==> src/rtl/t_junction_phase_scheduler.sv <==
`default_nettype none
// ============================================================================
// Module      : t_junction_phase_scheduler
// Description : Phase sequencer / arbiter for a three-approach T-junction with
//               round-robin service, pedestrian walk phases and emergency
//               preemption. All outputs registered.
// Revision    : 1.0 - initial release
// ============================================================================
module t_junction_phase_scheduler #(
    parameter int GREEN_MIN = 10,
    parameter int GREEN_MAX = 30,
    parameter int YELLOW_T  = 3,
    parameter int ALLRED_T  = 2,
    parameter int WALK_T    = 8,
    parameter int EMG_HOLD  = 20
) (
    input  logic       clk,
    input  logic       reset,
    input  logic       tick,
    input  logic [2:0] veh_req,
    input  logic [1:0] ped_req,
    input  logic [2:0] emg_req,
    output logic [8:0] lights,
    output logic [1:0] walk,
    output logic       buzzer,
    output logic       emg_active,
    output logic [1:0] phase
);

    localparam logic [7:0] c_green_min_m1 = 8'(GREEN_MIN - 1);
    localparam logic [7:0] c_green_max_m1 = 8'(GREEN_MAX - 1);
    localparam logic [7:0] c_yellow_m1    = 8'(YELLOW_T - 1);
    localparam logic [7:0] c_allred_m1    = 8'(ALLRED_T - 1);
    localparam logic [7:0] c_walk_m1      = 8'(WALK_T - 1);
    localparam logic [7:0] c_emg_hold_m1  = 8'(EMG_HOLD - 1);
    localparam logic [7:0] c_cnt_sat      = 8'hFF;

    localparam logic [2:0] c_lamp_red     = 3'b100;
    localparam logic [2:0] c_lamp_yellow  = 3'b010;
    localparam logic [2:0] c_lamp_green   = 3'b001;

    typedef enum logic [2:0] {
        S_ALLRED = 3'd0,
        S_GREEN  = 3'd1,
        S_YELLOW = 3'd2,
        S_WALK   = 3'd3,
        S_EMG    = 3'd4
    } state_t;

    state_t     r_state;
    state_t     w_state_nxt;
    logic [1:0] r_phase;
    logic [1:0] w_phase_nxt;
    logic [7:0] r_cnt;
    logic [1:0] r_ped_pending;
    logic [1:0] r_walk;
    logic [8:0] r_lights;
    logic       r_buzzer;
    logic       r_emg_active;

    logic       w_emg_any;
    logic [1:0] w_emg_win;
    logic       w_own_veh;
    logic       w_own_emg;
    logic       w_other_demand;
    logic [1:0] w_sel_phase;
    logic [1:0] w_ped_next;
    logic       w_walk_entry;

    // One-hot approach mask; the unused code 3 selects nothing.
    function automatic logic [2:0] f_mask(input logic [1:0] p);
        logic [2:0] m;
        case (p)
            2'd0:    m = 3'b001;
            2'd1:    m = 3'b010;
            2'd2:    m = 3'b100;
            default: m = 3'b000;
        endcase
        return m;
    endfunction

    // Fixed-priority emergency winner, lowest index first.
    function automatic logic [1:0] f_winner(input logic [2:0] e);
        logic [1:0] w;
        if (e[0])
            w = 2'd0;
        else if (e[1])
            w = 2'd1;
        else
            w = 2'd2;
        return w;
    endfunction

    // Round-robin search phase+1, phase+2, phase; idle junction just advances.
    function automatic logic [1:0] f_select(input logic [1:0] p, input logic [2:0] v);
        logic [1:0] n1;
        logic [1:0] n2;
        logic [1:0] n0;
        logic [1:0] s;
        case (p)
            2'd0: begin
                n1 = 2'd1; n2 = 2'd2; n0 = 2'd0;
            end
            2'd1: begin
                n1 = 2'd2; n2 = 2'd0; n0 = 2'd1;
            end
            default: begin
                n1 = 2'd0; n2 = 2'd1; n0 = 2'd2;
            end
        endcase
        if (|(v & f_mask(n1)))
            s = n1;
        else if (|(v & f_mask(n2)))
            s = n2;
        else if (|(v & f_mask(n0)))
            s = n0;
        else
            s = n1;
        return s;
    endfunction

    function automatic logic [8:0] f_lamps(input state_t s, input logic [1:0] p);
        logic [8:0] l;
        logic [2:0] code;
        l    = {c_lamp_red, c_lamp_red, c_lamp_red};
        code = c_lamp_red;
        case (s)
            S_GREEN, S_EMG: code = c_lamp_green;
            S_YELLOW:       code = c_lamp_yellow;
            default:        code = c_lamp_red;
        endcase
        case (p)
            2'd0:    l[2:0] = code;
            2'd1:    l[5:3] = code;
            2'd2:    l[8:6] = code;
            default: l      = {c_lamp_red, c_lamp_red, c_lamp_red};
        endcase
        return l;
    endfunction

    assign w_emg_any      = |emg_req;
    assign w_emg_win      = f_winner(emg_req);
    assign w_own_veh      = |(veh_req & f_mask(r_phase));
    assign w_own_emg      = |(emg_req & f_mask(r_phase));
    assign w_other_demand = (|(veh_req & ~f_mask(r_phase))) || (|r_ped_pending);
    assign w_sel_phase    = f_select(r_phase, veh_req);
    assign w_ped_next     = r_ped_pending | ped_req;
    assign w_walk_entry   = (r_state != S_WALK) && (w_state_nxt == S_WALK);

    always_comb begin
        w_state_nxt = r_state;
        w_phase_nxt = r_phase;
        case (r_state)
            S_GREEN: begin
                // Preemption is immediate; a green already on the winner skips yellow.
                if (w_emg_any) begin
                    if (w_emg_win == r_phase)
                        w_state_nxt = S_EMG;
                    else
                        w_state_nxt = S_YELLOW;
                end else if (tick && (r_cnt >= c_green_min_m1) && w_other_demand &&
                             (!w_own_veh || (r_cnt >= c_green_max_m1))) begin
                    w_state_nxt = S_YELLOW;
                end
            end
            S_YELLOW: begin
                if (tick && (r_cnt == c_yellow_m1))
                    w_state_nxt = S_ALLRED;
            end
            S_ALLRED: begin
                if (tick && (r_cnt == c_allred_m1)) begin
                    if (w_emg_any) begin
                        w_state_nxt = S_EMG;
                        w_phase_nxt = w_emg_win;
                    end else if (|r_ped_pending) begin
                        w_state_nxt = S_WALK;
                    end else begin
                        w_state_nxt = S_GREEN;
                        w_phase_nxt = w_sel_phase;
                    end
                end
            end
            S_WALK: begin
                if (w_emg_any) begin
                    w_state_nxt = S_ALLRED;
                end else if (tick && (r_cnt == c_walk_m1)) begin
                    w_state_nxt = S_GREEN;
                    w_phase_nxt = w_sel_phase;
                end
            end
            S_EMG: begin
                // r_phase holds the grant for the whole emergency.
                if (tick && !w_own_emg && (r_cnt >= c_emg_hold_m1))
                    w_state_nxt = S_YELLOW;
            end
            default: begin
                w_state_nxt = S_ALLRED;
                w_phase_nxt = 2'd2;
            end
        endcase
    end

    always_ff @(posedge clk) begin
        if (reset) begin
            r_state       <= S_ALLRED;
            r_phase       <= 2'd2;
            r_cnt         <= 8'd0;
            r_ped_pending <= 2'b00;
            r_walk        <= 2'b00;
            r_lights      <= {c_lamp_red, c_lamp_red, c_lamp_red};
            r_buzzer      <= 1'b0;
            r_emg_active  <= 1'b0;
        end else begin
            r_state <= w_state_nxt;
            r_phase <= w_phase_nxt;

            if (w_state_nxt != r_state)
                r_cnt <= 8'd0;
            else if (tick && (r_cnt != c_cnt_sat))
                r_cnt <= r_cnt + 8'd1;

            // Walk shows what was pending on entry; later presses queue up.
            if (w_walk_entry) begin
                r_ped_pending <= 2'b00;
                r_walk        <= w_ped_next;
            end else begin
                r_ped_pending <= w_ped_next;
                if (w_state_nxt != S_WALK)
                    r_walk <= 2'b00;
            end

            r_lights     <= f_lamps(w_state_nxt, w_phase_nxt);
            r_buzzer     <= (w_state_nxt == S_EMG);
            r_emg_active <= (w_state_nxt == S_EMG);
        end
    end

    assign lights     = r_lights;
    assign walk       = r_walk;
    assign buzzer     = r_buzzer;
    assign emg_active = r_emg_active;
    assign phase      = r_phase;

endmodule
`default_nettype wire

==> config.mk <==
export PLATFORM = asap7
export DESIGN_NAME = t_junction_phase_scheduler
export DESIGN_NICKNAME = d
export VERILOG_FILES = /design/src/rtl/t_junction_phase_scheduler.sv
export SDC_FILE = /design/constraint.sdc
export NUM_CORES = 1
export LEC_CHECK = 0
export BUFFER_PORTS_ARGS = -buffer_cell BUFx4_ASAP7_75t_R
export CORE_MARGIN = 1
export CORE_UTILIZATION = 52
export CORNER = TC
export DETAILED_ROUTE_END_ITERATION = 8
export HOLD_SLACK_MARGIN = 10.0
export PLACE_DENSITY = 0.82
export SETUP_SLACK_MARGIN = 50.0
export SYNTH_ARGS = -nofsm -noshare
export SYNTH_HDL_FRONTEND = slang
export SYNTH_SLANG_ARGS = --single-unit
==> constraint.sdc <==
# times in ps, capacitances in fF
create_clock -name clk -period 290 [get_ports clk]
set_clock_uncertainty 5 [all_clocks]
set_input_delay 43.5 -clock clk [delete_from_list [all_inputs] [get_ports clk]]
set_output_delay 43.5 -clock clk [all_outputs]
set_load 5 [all_outputs]
==> results of run 1 <==
[per-layer routing]
layer,up-vias,GRT usage (%)
M7,-,0
M6,0,0
M5,0,2.31
M4,14,2.15
M3,117,16.8
M2,1133,18.6
M1,887,-
[flip-flops by register name, summed over array words and instances, names as in the netlist]
name,cells
r_ped_pending,2
lights,9
walk,2
r_cnt,8
r_state,3
phase,2
[layout by cell type (no fill, tap or decap), drive strengths merged, types with 4 or more instances in the layout]
cell / instances
AOI21: 4
INV: 32
BUF: 81
AND3: 15
AND2: 19
OA211: 9
OR3: 8
AO21: 16
AND4: 11
DFFHQN: 26
OR2: 8
NAND2: 11
OA21: 5
NOR2: 11
[what timing repair did]
item | 4_1_cts | 5_1_grt
endpoints found under the hold margin | 0 | 0
endpoints found under the setup margin | 30 | 30
pin swaps | 18 | 8
hold buffers | 0 | 0
setup buffers | 4 | 3
cloned | 1 | 0
gates resized for setup | 12 | 8
[Yosys cell counts (2+ instances only)]
library cell  count  area (µm²)
XNOR2x2           3       0.481
DFFHQNx1         26        7.58
OR2x4             2       0.233
AND2x2           19        1.66
NOR3x1            3       0.481
AO221x1           3       0.437
AO32x1            3       0.350
INVx1            30        1.31
AO21x2            2       0.204
AND3x1           11       0.962
OA211x2           9        1.05
AND4x1            4       0.408
BUFx4f            2       0.233
BUFx6f            3       0.437
AOI21x1           4       0.467
AO21x1           14        1.22
NAND3x1           2       0.321
OR3x1             8       0.700
OAI21x1           3       0.350
XOR2x2            2       0.321
NAND2x1          11       0.962
AND3x2            4       0.408
OR2x2             6       0.525
OA21x2            5       0.510
OR5x1             2       0.233
AND4x2            7       0.816
NOR2x1           11       0.962
OR4x1             2       0.204
[power groups by stage]
stage	Sequential, mW	Combinational, mW	Clock (mW)
after global routing	0.127	0.166	0.0432
after CTS	0.127	0.154	0.0407
after detailed placement	0.132	0.147	0
after floorplan	0.131	0.108	0
final	0.127	0.160	0.0405
after global placement	0.132	0.145	0
[cell type report]
class / instances / area share, %
tap: 50 / 4.22
multi-input combinational: 147 / 45.5
inverter: 32 / 4.56
timing repair buffer: 78 / 23.1
clock buffer: 3 / 0.633
sequential: 26 / 21.9
[through the flow]
step / util, % / power [mW]
floorplan: - / 0.240
global placement: 70.3 / 0.277
detailed placement: 70.3 / 0.279
CTS: 72.4 / 0.322
global route: 74.1 / 0.337
finish: 74.1 / 0.327
[how the worst max path moves through the flow]
stage | start | depth (start not counted) | endpoint | slack, ps
floorplan | r_cnt[4] | 7 | r_cnt[3] | -43
global placement | r_cnt[7] | 7 | r_cnt[0] | -40
detailed placement | r_cnt[7] | 7 | r_cnt[1] | -45
CTS | r_cnt[1] | 7 | lights[8] | -35
global route | phase[0] | 9 | r_cnt[1] | -46
finish | phase[0] | 9 | r_cnt[4] | -41
[cell families after synthesis]
logic type,share of synthesized area (%)
xor+xnor,3.16
simple gates,37.0
flops,29.8
compound gates,20.8
buf+inv,9.24
==> qor.yml, run 1 <==
dpl.hpwl_um: 409
grt_overflow: 0
wl_m4_um: 46
yosysWarnings: 1
seqPwrFrac_pct: 38.8
hold_start: "reset"
worst_setup_path_end_kind: "flip-flop"
root_buffer: "BUFx2"
min_path_type: "primary input to flip-flop"
relSlewSlack_pct: 81.6
cp_num_buf_inv: 3
insertion_delay_ps: 50
critical_path_required_ps: 324
path_cells: "BUFx6f -> INVx8 -> BUFx12f -> AO21x1 -> AO21x1 -> AO221x1 -> OA211x2 -> XNOR2x2 -> AND4x2"
grt_pass1_wl_um: 844
grt_max_degree: 14
maxCapViolCount: 0
netlist_instances: 212
drv_slew: 0
drive_above_1_share_pct: 53.5
crit_path_max_incr_delay_ps: 69
grt_setup_unrepaired: "yes"
gr-usage-all-layers_pct: 8.28
placed_area_um2: 32.8
cts.clk_slew.worst_paths_ps: 42
synth_flop_cell: "DFFHQNx1"
r2r_cells: 9
viasPerCell: 6.40
fin_setup_tns_ps: -659
syn2layout_area_growth_pct: 36.0
cp-start-kind: "flip-flop"
htreeDepth: 1
netSwitchingFraction_pct: 35.1
setup_viol: 19
whs_ps: 10.7
async_reset_ff_share_pct: 0
final_nets: 299
hold_viol: 0
drc: 0
worst_slack_ps: -41.1
status: "finished, violations left"
nFillCells: 234
synth_cell_types: 39
drt_first_pass_iters: 2
finalCritPeriodShare_pct: 114
pwr-share-clk_pct: 12.4
die_area_um2: 80.8
antenna_cells: 0
p_int_uw: 212
dp.cells: 325
die_w_um: 8.99
multi_input_area_um2: 15.7
cts_tree: "built"
dr.first_iter.drc_count: 59
reg2reg_slack_ps: -41
die_h_um: 8.99
avgSynthCellArea_um2: 0.120
p_leak_nw: 40.3
numPortBuffers: 25
cts.sinks: 26
synthesis.area_um2: 25.4
wl_per_cell_um: 1.53
cp_top_family: "compound AO/OA/AOI/OAI gates"
clockBufferDepth: 2
worstPathArrival_ps: 365
cp_max_fo: 8
cpMostUsedCell: "AO21x1"
crit_path_top_delay_cell: "DFFHQNx1"
start_util_pct: 54.5
synth-seq-cells: 26
critPathKind: "flip-flop to flip-flop"
period_needed_ps: 331
violations: "negative setup slack"
rows: 25
p_switching_uw: 115
drt-m2-wl_um: 192
r2r-start: "phase[0]"
p_per_area_mw_per_mm2: 9480
hold_end: "walk[1]"
layout.cells.non_filler: 336
synth_nets: 223
min_path_cells: 2
gp_congestion: 0.504
highest_layer: "M5"
drt_wl_total_um: 515
worstMarginPinSlew_ps: 58.7
wl_m3_um: 263
seq_area_um2: 7.58
rr_endpoint: "r_cnt[4]"
core_area_um2: 46.7
io_pins: 26
yosysSeqAreaShare_pct: 29.8
cts_buffers: 3
grt_pass1_vias: 1983
pwr-share-comb_pct: 48.8
pre_cts_slack_ps: -45.5
clock.fmax_mhz: 3020
peakVddDrop_v: 0.00242
vias: 2151
final_cell_area_um2: 34.6
drtAntennaViolNets: 0
(Power assumes the default switching activity.)
==> run 2: changes to the inputs <==
Settings changed: ABC_CLOCK_PERIOD_IN_PS set to 290, SKIP_CTS_REPAIR_TIMING set to 1.
==> qor.yml, run 2 (same netlist as run 1, synthesis figures left out) <==
reg2reg_slack_ps: -36  # +5 ps
r2r-start: "r_cnt[6]"
layout.cells.non_filler: 335  # -0.30%
numPortBuffers: 25  # unchanged
wl_per_cell_um: 1.50  # -1.8%
final_util_pct: 73.2  # -0.84 points
critPathKind: "flip-flop to flip-flop"
path_cells: "AND4x2 -> AND5x1 -> OA22x2 -> OA211x2 -> OA31x2 -> OA21x2 -> AND4x2"
drt_wl_total_um: 504  # -2.1%
hold_end: "r_state[1]"
peakVddDrop_v: 0.00248  # +2.4%
die_area_um2: 80.8  # unchanged
gr-usage-all-layers_pct: 7.96  # -0.32 points
drive_above_1_share_pct: 53.0  # -0.51 points
cts.sinks: 26  # unchanged
htreeDepth: 1  # unchanged
placed_area_um2: 32.8  # unchanged
crit_path_max_incr_delay_ps: 63  # -5 ps
rr_endpoint: "r_cnt[4]"
core_area_um2: 46.7  # unchanged
cts_tree: "built"
grt_pass1_wl_um: 816  # -3.3%
drv_slew: 0  # unchanged
cp_max_fo: 8  # unchanged
die_w_um: 8.99  # unchanged
insertion_delay_ps: 50  # about the same
cp-start-kind: "flip-flop"
clock.fmax_mhz: 3070  # +1.5%
relSlewSlack_pct: 82.3  # +0.63 points
gp_congestion: 0.504  # unchanged
vias: 2086  # -3.0%
finalCritPeriodShare_pct: 112  # -1.7 points
final_cell_mix: "45 x BUFx3, 29 x INVx1, 25 x DFFHQNx1, 22 x BUFx4, 18 x AND2x2"
r2r_cells: 7  # -2
worst_setup_path_end_kind: "flip-flop"
finalPower_uw: 326  # -0.54%
dr.first_iter.drc_count: 55  # -6.8%
antenna_cells: 0  # unchanged
pre_cts_slack_ps: -45.5  # unchanged
clockBufferDepth: 2  # unchanged
p_leak_nw: 39.2  # -2.7%
cpMostUsedCell: "AND4x2"
crit_path_top_delay_cell: "DFFHQNx1"
syn2layout_area_growth_pct: 34.4
dpl.hpwl_um: 409  # unchanged
start_util_pct: 54.5  # unchanged
setup_viol: 20  # +1
drt_first_pass_iters: 4  # +2
worst_slack_ps: -36.1  # +5.04 ps
grt_pass1_vias: 1945  # -1.9%
cts.clk_slew.worst_paths_ps: 40  # -2 ps
maxCapViolCount: 0  # unchanged
violations: "negative setup slack"
drc: 0  # unchanged
die_h_um: 8.99  # unchanged
root_buffer: "BUFx2"
grt_max_degree: 14  # unchanged
hold_viol: 0  # unchanged
rows: 25  # unchanged
grt_overflow: 0  # unchanged
status: "finished, violations left"
min_path_type: "primary input to flip-flop"
final_nets: 298  # -0.33%
dp.cells: 325  # unchanged
grt_setup_unrepaired: "yes"
io_pins: 26  # unchanged
drtAntennaViolNets: 0  # unchanged
viasPerCell: 6.23  # -2.7%
cts_buffers: 3  # unchanged
largest_reg_flops: 9  # unchanged
period_needed_ps: 326  # -5.04 ps
hold_start: "reset"
critical_path_required_ps: 327  # +3 ps
worstPathArrival_ps: 363  # -2 ps
worstMarginPinSlew_ps: 56.7  # -2.03 ps
final_cell_area_um2: 34.2  # -1.1%
p_per_area_mw_per_mm2: 9530  # +0.60%
min_path_cells: 2  # unchanged
final_common_cell: "BUFx3"
## run 2: worst max-delay path by stage
| stage | startpoint | endpoint | slack (ps) | cells after the start |
|---|---|---|---|---|
| 2_1_floorplan | r_cnt[4] | r_cnt[3] | -43 | 7 |
| 3_3_place_gp | r_cnt[7] | r_cnt[0] | -40 | 7 |
| 3_5_place_dp | r_cnt[7] | r_cnt[1] | -45 | 7 |
| 4_1_cts | r_cnt[7] | r_cnt[4] | -45 | 7 |
| 5_1_grt | r_cnt[6] | r_cnt[1] | -44 | 7 |
| 6_report | r_cnt[6] | r_cnt[4] | -36 | 7 |
## run 2: cell type report
cell class,count,area [µm²]
multi-input combinational,147,15.7
fill,244,12.5
timing repair buffer,77,7.64
inverter,32,1.57
sequential,26,7.60
tap,50,1.46
clock buffer,3,0.219
## run 2: power breakdown
part	switching [mW]	internal [mW]	leakage, nW	total [mW]
Clock	0.0290	0.0109	0.205	0.0399
Sequential	0.00739	0.120	5.77	0.127
Combinational	0.0772	0.0814	33.2	0.159
Total	0.114	0.212	39.2	0.326
## run 2: critical path, delay by kind of cell (launching register included)
kind	cells	cell delay [ps]
AND/OR/NAND/NOR	3	127
AO/OA/AOI/OAI	4	122
flip-flops	1	63
## run 2: metrics by stage
step           TNS (ps)  hold slack [ps]
5_1_grt            -688             10.5
2_1_floorplan      -554             51.5
4_1_cts            -687             10.4
3_5_place_dp       -659             64.4
3_3_place_gp       -589             65.3
6_report           -564             11.8
## run 2: routing by layer
| layer | vias up | track usage [%] | routed length (µm) |
|---|---|---|---|
| M1 | 885 | - | - |
| M2 | 1090 | 17.6 | 191 |
| M3 | 97 | 16.2 | 256 |
| M4 | 14 | 2.20 | 42 |
| M5 | 0 | 2.31 | 13 |
| M6 | 0 | 0 | 0 |
| M7 | - | 0 | 0 |
==> run 3: changes to the inputs <==
Settings changed: REMOVE_ABC_BUFFERS set to 1, SLEW_MARGIN set to 20.
==> qor.yml, run 3 (same netlist as run 1, synthesis figures left out) <==
antenna_cells: 0  # unchanged
cts.clk_slew.worst_paths_ps: 44  # +4 ps
multi_input_area_um2: 15.7  # +0.37%
clockBufferDepth: 2  # unchanged
cts_buffers: 3  # unchanged
numPortBuffers: 25  # unchanged
cp-start-kind: "flip-flop"
insertion_delay_ps: 51  # about the same
final_nets: 296  # -0.67%
die_h_um: 8.99  # unchanged
maxCapViolCount: 0  # unchanged
io_pins: 26  # unchanged
highest_layer: "M5"
start_util_pct: 54.5  # unchanged
layout.cells.non_filler: 334  # -0.30%
drt_first_pass_iters: 2  # -2
drc: 0  # unchanged
period_needed_ps: 334  # +7.98 ps
grt_pass1_wl_um: 803  # -1.6%
hold_start: "tick"
viasPerCell: 6.22  # -0.13%
finalPower_uw: 334  # +2.6%
violations: "negative setup slack"
drive_above_1_share_pct: 52.1  # -0.87 points
largest_reg_flops: 9  # unchanged
p_leak_nw: 39.3  # +0.38%
final_common_cell: "BUFx3"
wl_m4_um: 43  # +2.4%
cp_max_fo: 8  # unchanged
core_area_um2: 46.7  # unchanged
htreeDepth: 1  # unchanged
worstPathArrival_ps: 372  # +10 ps
dp.cells: 321  # -1.2%
drt-m2-wl_um: 192  # +0.52%
peakVddDrop_v: 0.00255  # +3.0%
p_per_area_mw_per_mm2: 9770  # +2.5%
drv_slew: 0  # unchanged
hold_viol: 0  # unchanged
wl_per_cell_um: 1.51  # +0.30%
finalCritPeriodShare_pct: 115  # +2.8 points
min_path_type: "primary input to flip-flop"
syn2layout_area_growth_pct: 34.7
clock.fmax_mhz: 2990  # -2.4%
status: "finished, violations left"
grt_max_degree: 15  # +1
vias: 2077  # -0.43%
dr.first_iter.drc_count: 32  # -42%
gp_congestion: 0.504  # about the same
worstMarginPinSlew_ps: 56.8  # +0.109 ps
nFillCells: 235  # -3.7%
die_w_um: 8.99  # unchanged
grt_overflow: 0  # unchanged
dpl.hpwl_um: 398  # -2.7%
final_cell_mix: "41 x BUFx3, 29 x INVx1, 26 x DFFHQNx1, 23 x BUFx4, 16 x AND2x2"
grt_setup_unrepaired: "yes"
worst_setup_path_end_kind: "flip-flop"
wl_m3_um: 255  # -0.39%
gr-usage-all-layers_pct: 7.70  # -0.26 points
setup_viol: 19  # -5.0%
seq_area_um2: 7.58  # -0.19%
root_buffer: "BUFx2"
drtAntennaViolNets: 0  # unchanged
grt_pass1_vias: 1948  # +0.15%
relSlewSlack_pct: 82.3  # about the same
drt_wl_total_um: 504  # unchanged
die_area_um2: 80.8  # unchanged
critPathKind: "flip-flop to flip-flop"
r2r-start: "r_cnt[7]"
setup.worst_path.start: "r_cnt[7]"
cts.sinks: 26  # unchanged
cts_tree: "built"
worst_slack_ps: -44.1  # -7.98 ps
critical_path_required_ps: 328  # +2 ps
rows: 25  # unchanged
## run 3: cell count changes in the layout (fill, tap and decap cells not counted), sizes merged
| cell | before | now |
|---|---|---|
| BUF | 80 | 79 |
## run 3: final timing paths
check                           endpoint  slack (ps)  depth (start not counted)
worst max register to register  r_cnt[3]         -44                          7
worst min-delay path            r_cnt[0]          14                          3
worst max-delay path            r_cnt[3]         -44                          7
worst min register to register   walk[0]          64                          2
## run 3: cell type report
| type | count | area share [%] |
|---|---|---|
| Sequential cell | 26 | 22.2 |
| Inverter | 32 | 4.47 |
| Tap cell | 50 | 4.26 |
| Multi-Input combinational cell | 147 | 46.0 |
| Timing Repair Buffer | 75 | 22.2 |
| Clock buffer | 4 | 0.980 |
## run 3: metrics by stage
stage	hold slack, ps	area [µm²]	util, %	worst slack (ps)	TNS [ps]
global placement	64.7	32.4	69.5	-49.8	-686
global route	12.5	34.2	73.3	-52.6	-752
floorplan	35.7	24.6	-	-72.5	-1075
finish	14.3	34.2	73.3	-44.1	-593
CTS	7.90	32.7	70.2	-45.3	-657
detailed placement	65.2	32.4	69.5	-55.4	-754
## run 3: power by group
part / internal, mW / switching [mW] / leakage (nW)
clock: 0.0170 / 0.0316 / 0.341
combinational: 0.0824 / 0.0775 / 33.3
sequential: 0.119 / 0.00628 / 5.72
## run 3: metal layers
layer  track usage, %  vias to the layer above
M5               2.25                        0
M1                  -                      882
M3               15.7                       98
M2               17.1                     1083
M6                  0                        0
M7                  0                        -
M4               2.10                       14
## run 3: critical path: stages (launching register included)
cell,delay [ps]
DFFHQNx1,69
AND4x2,47
AND5x1,42
OA22x2,24
OA211x2,26
OA31x2,36
OA21x2,36
AND4x2,38
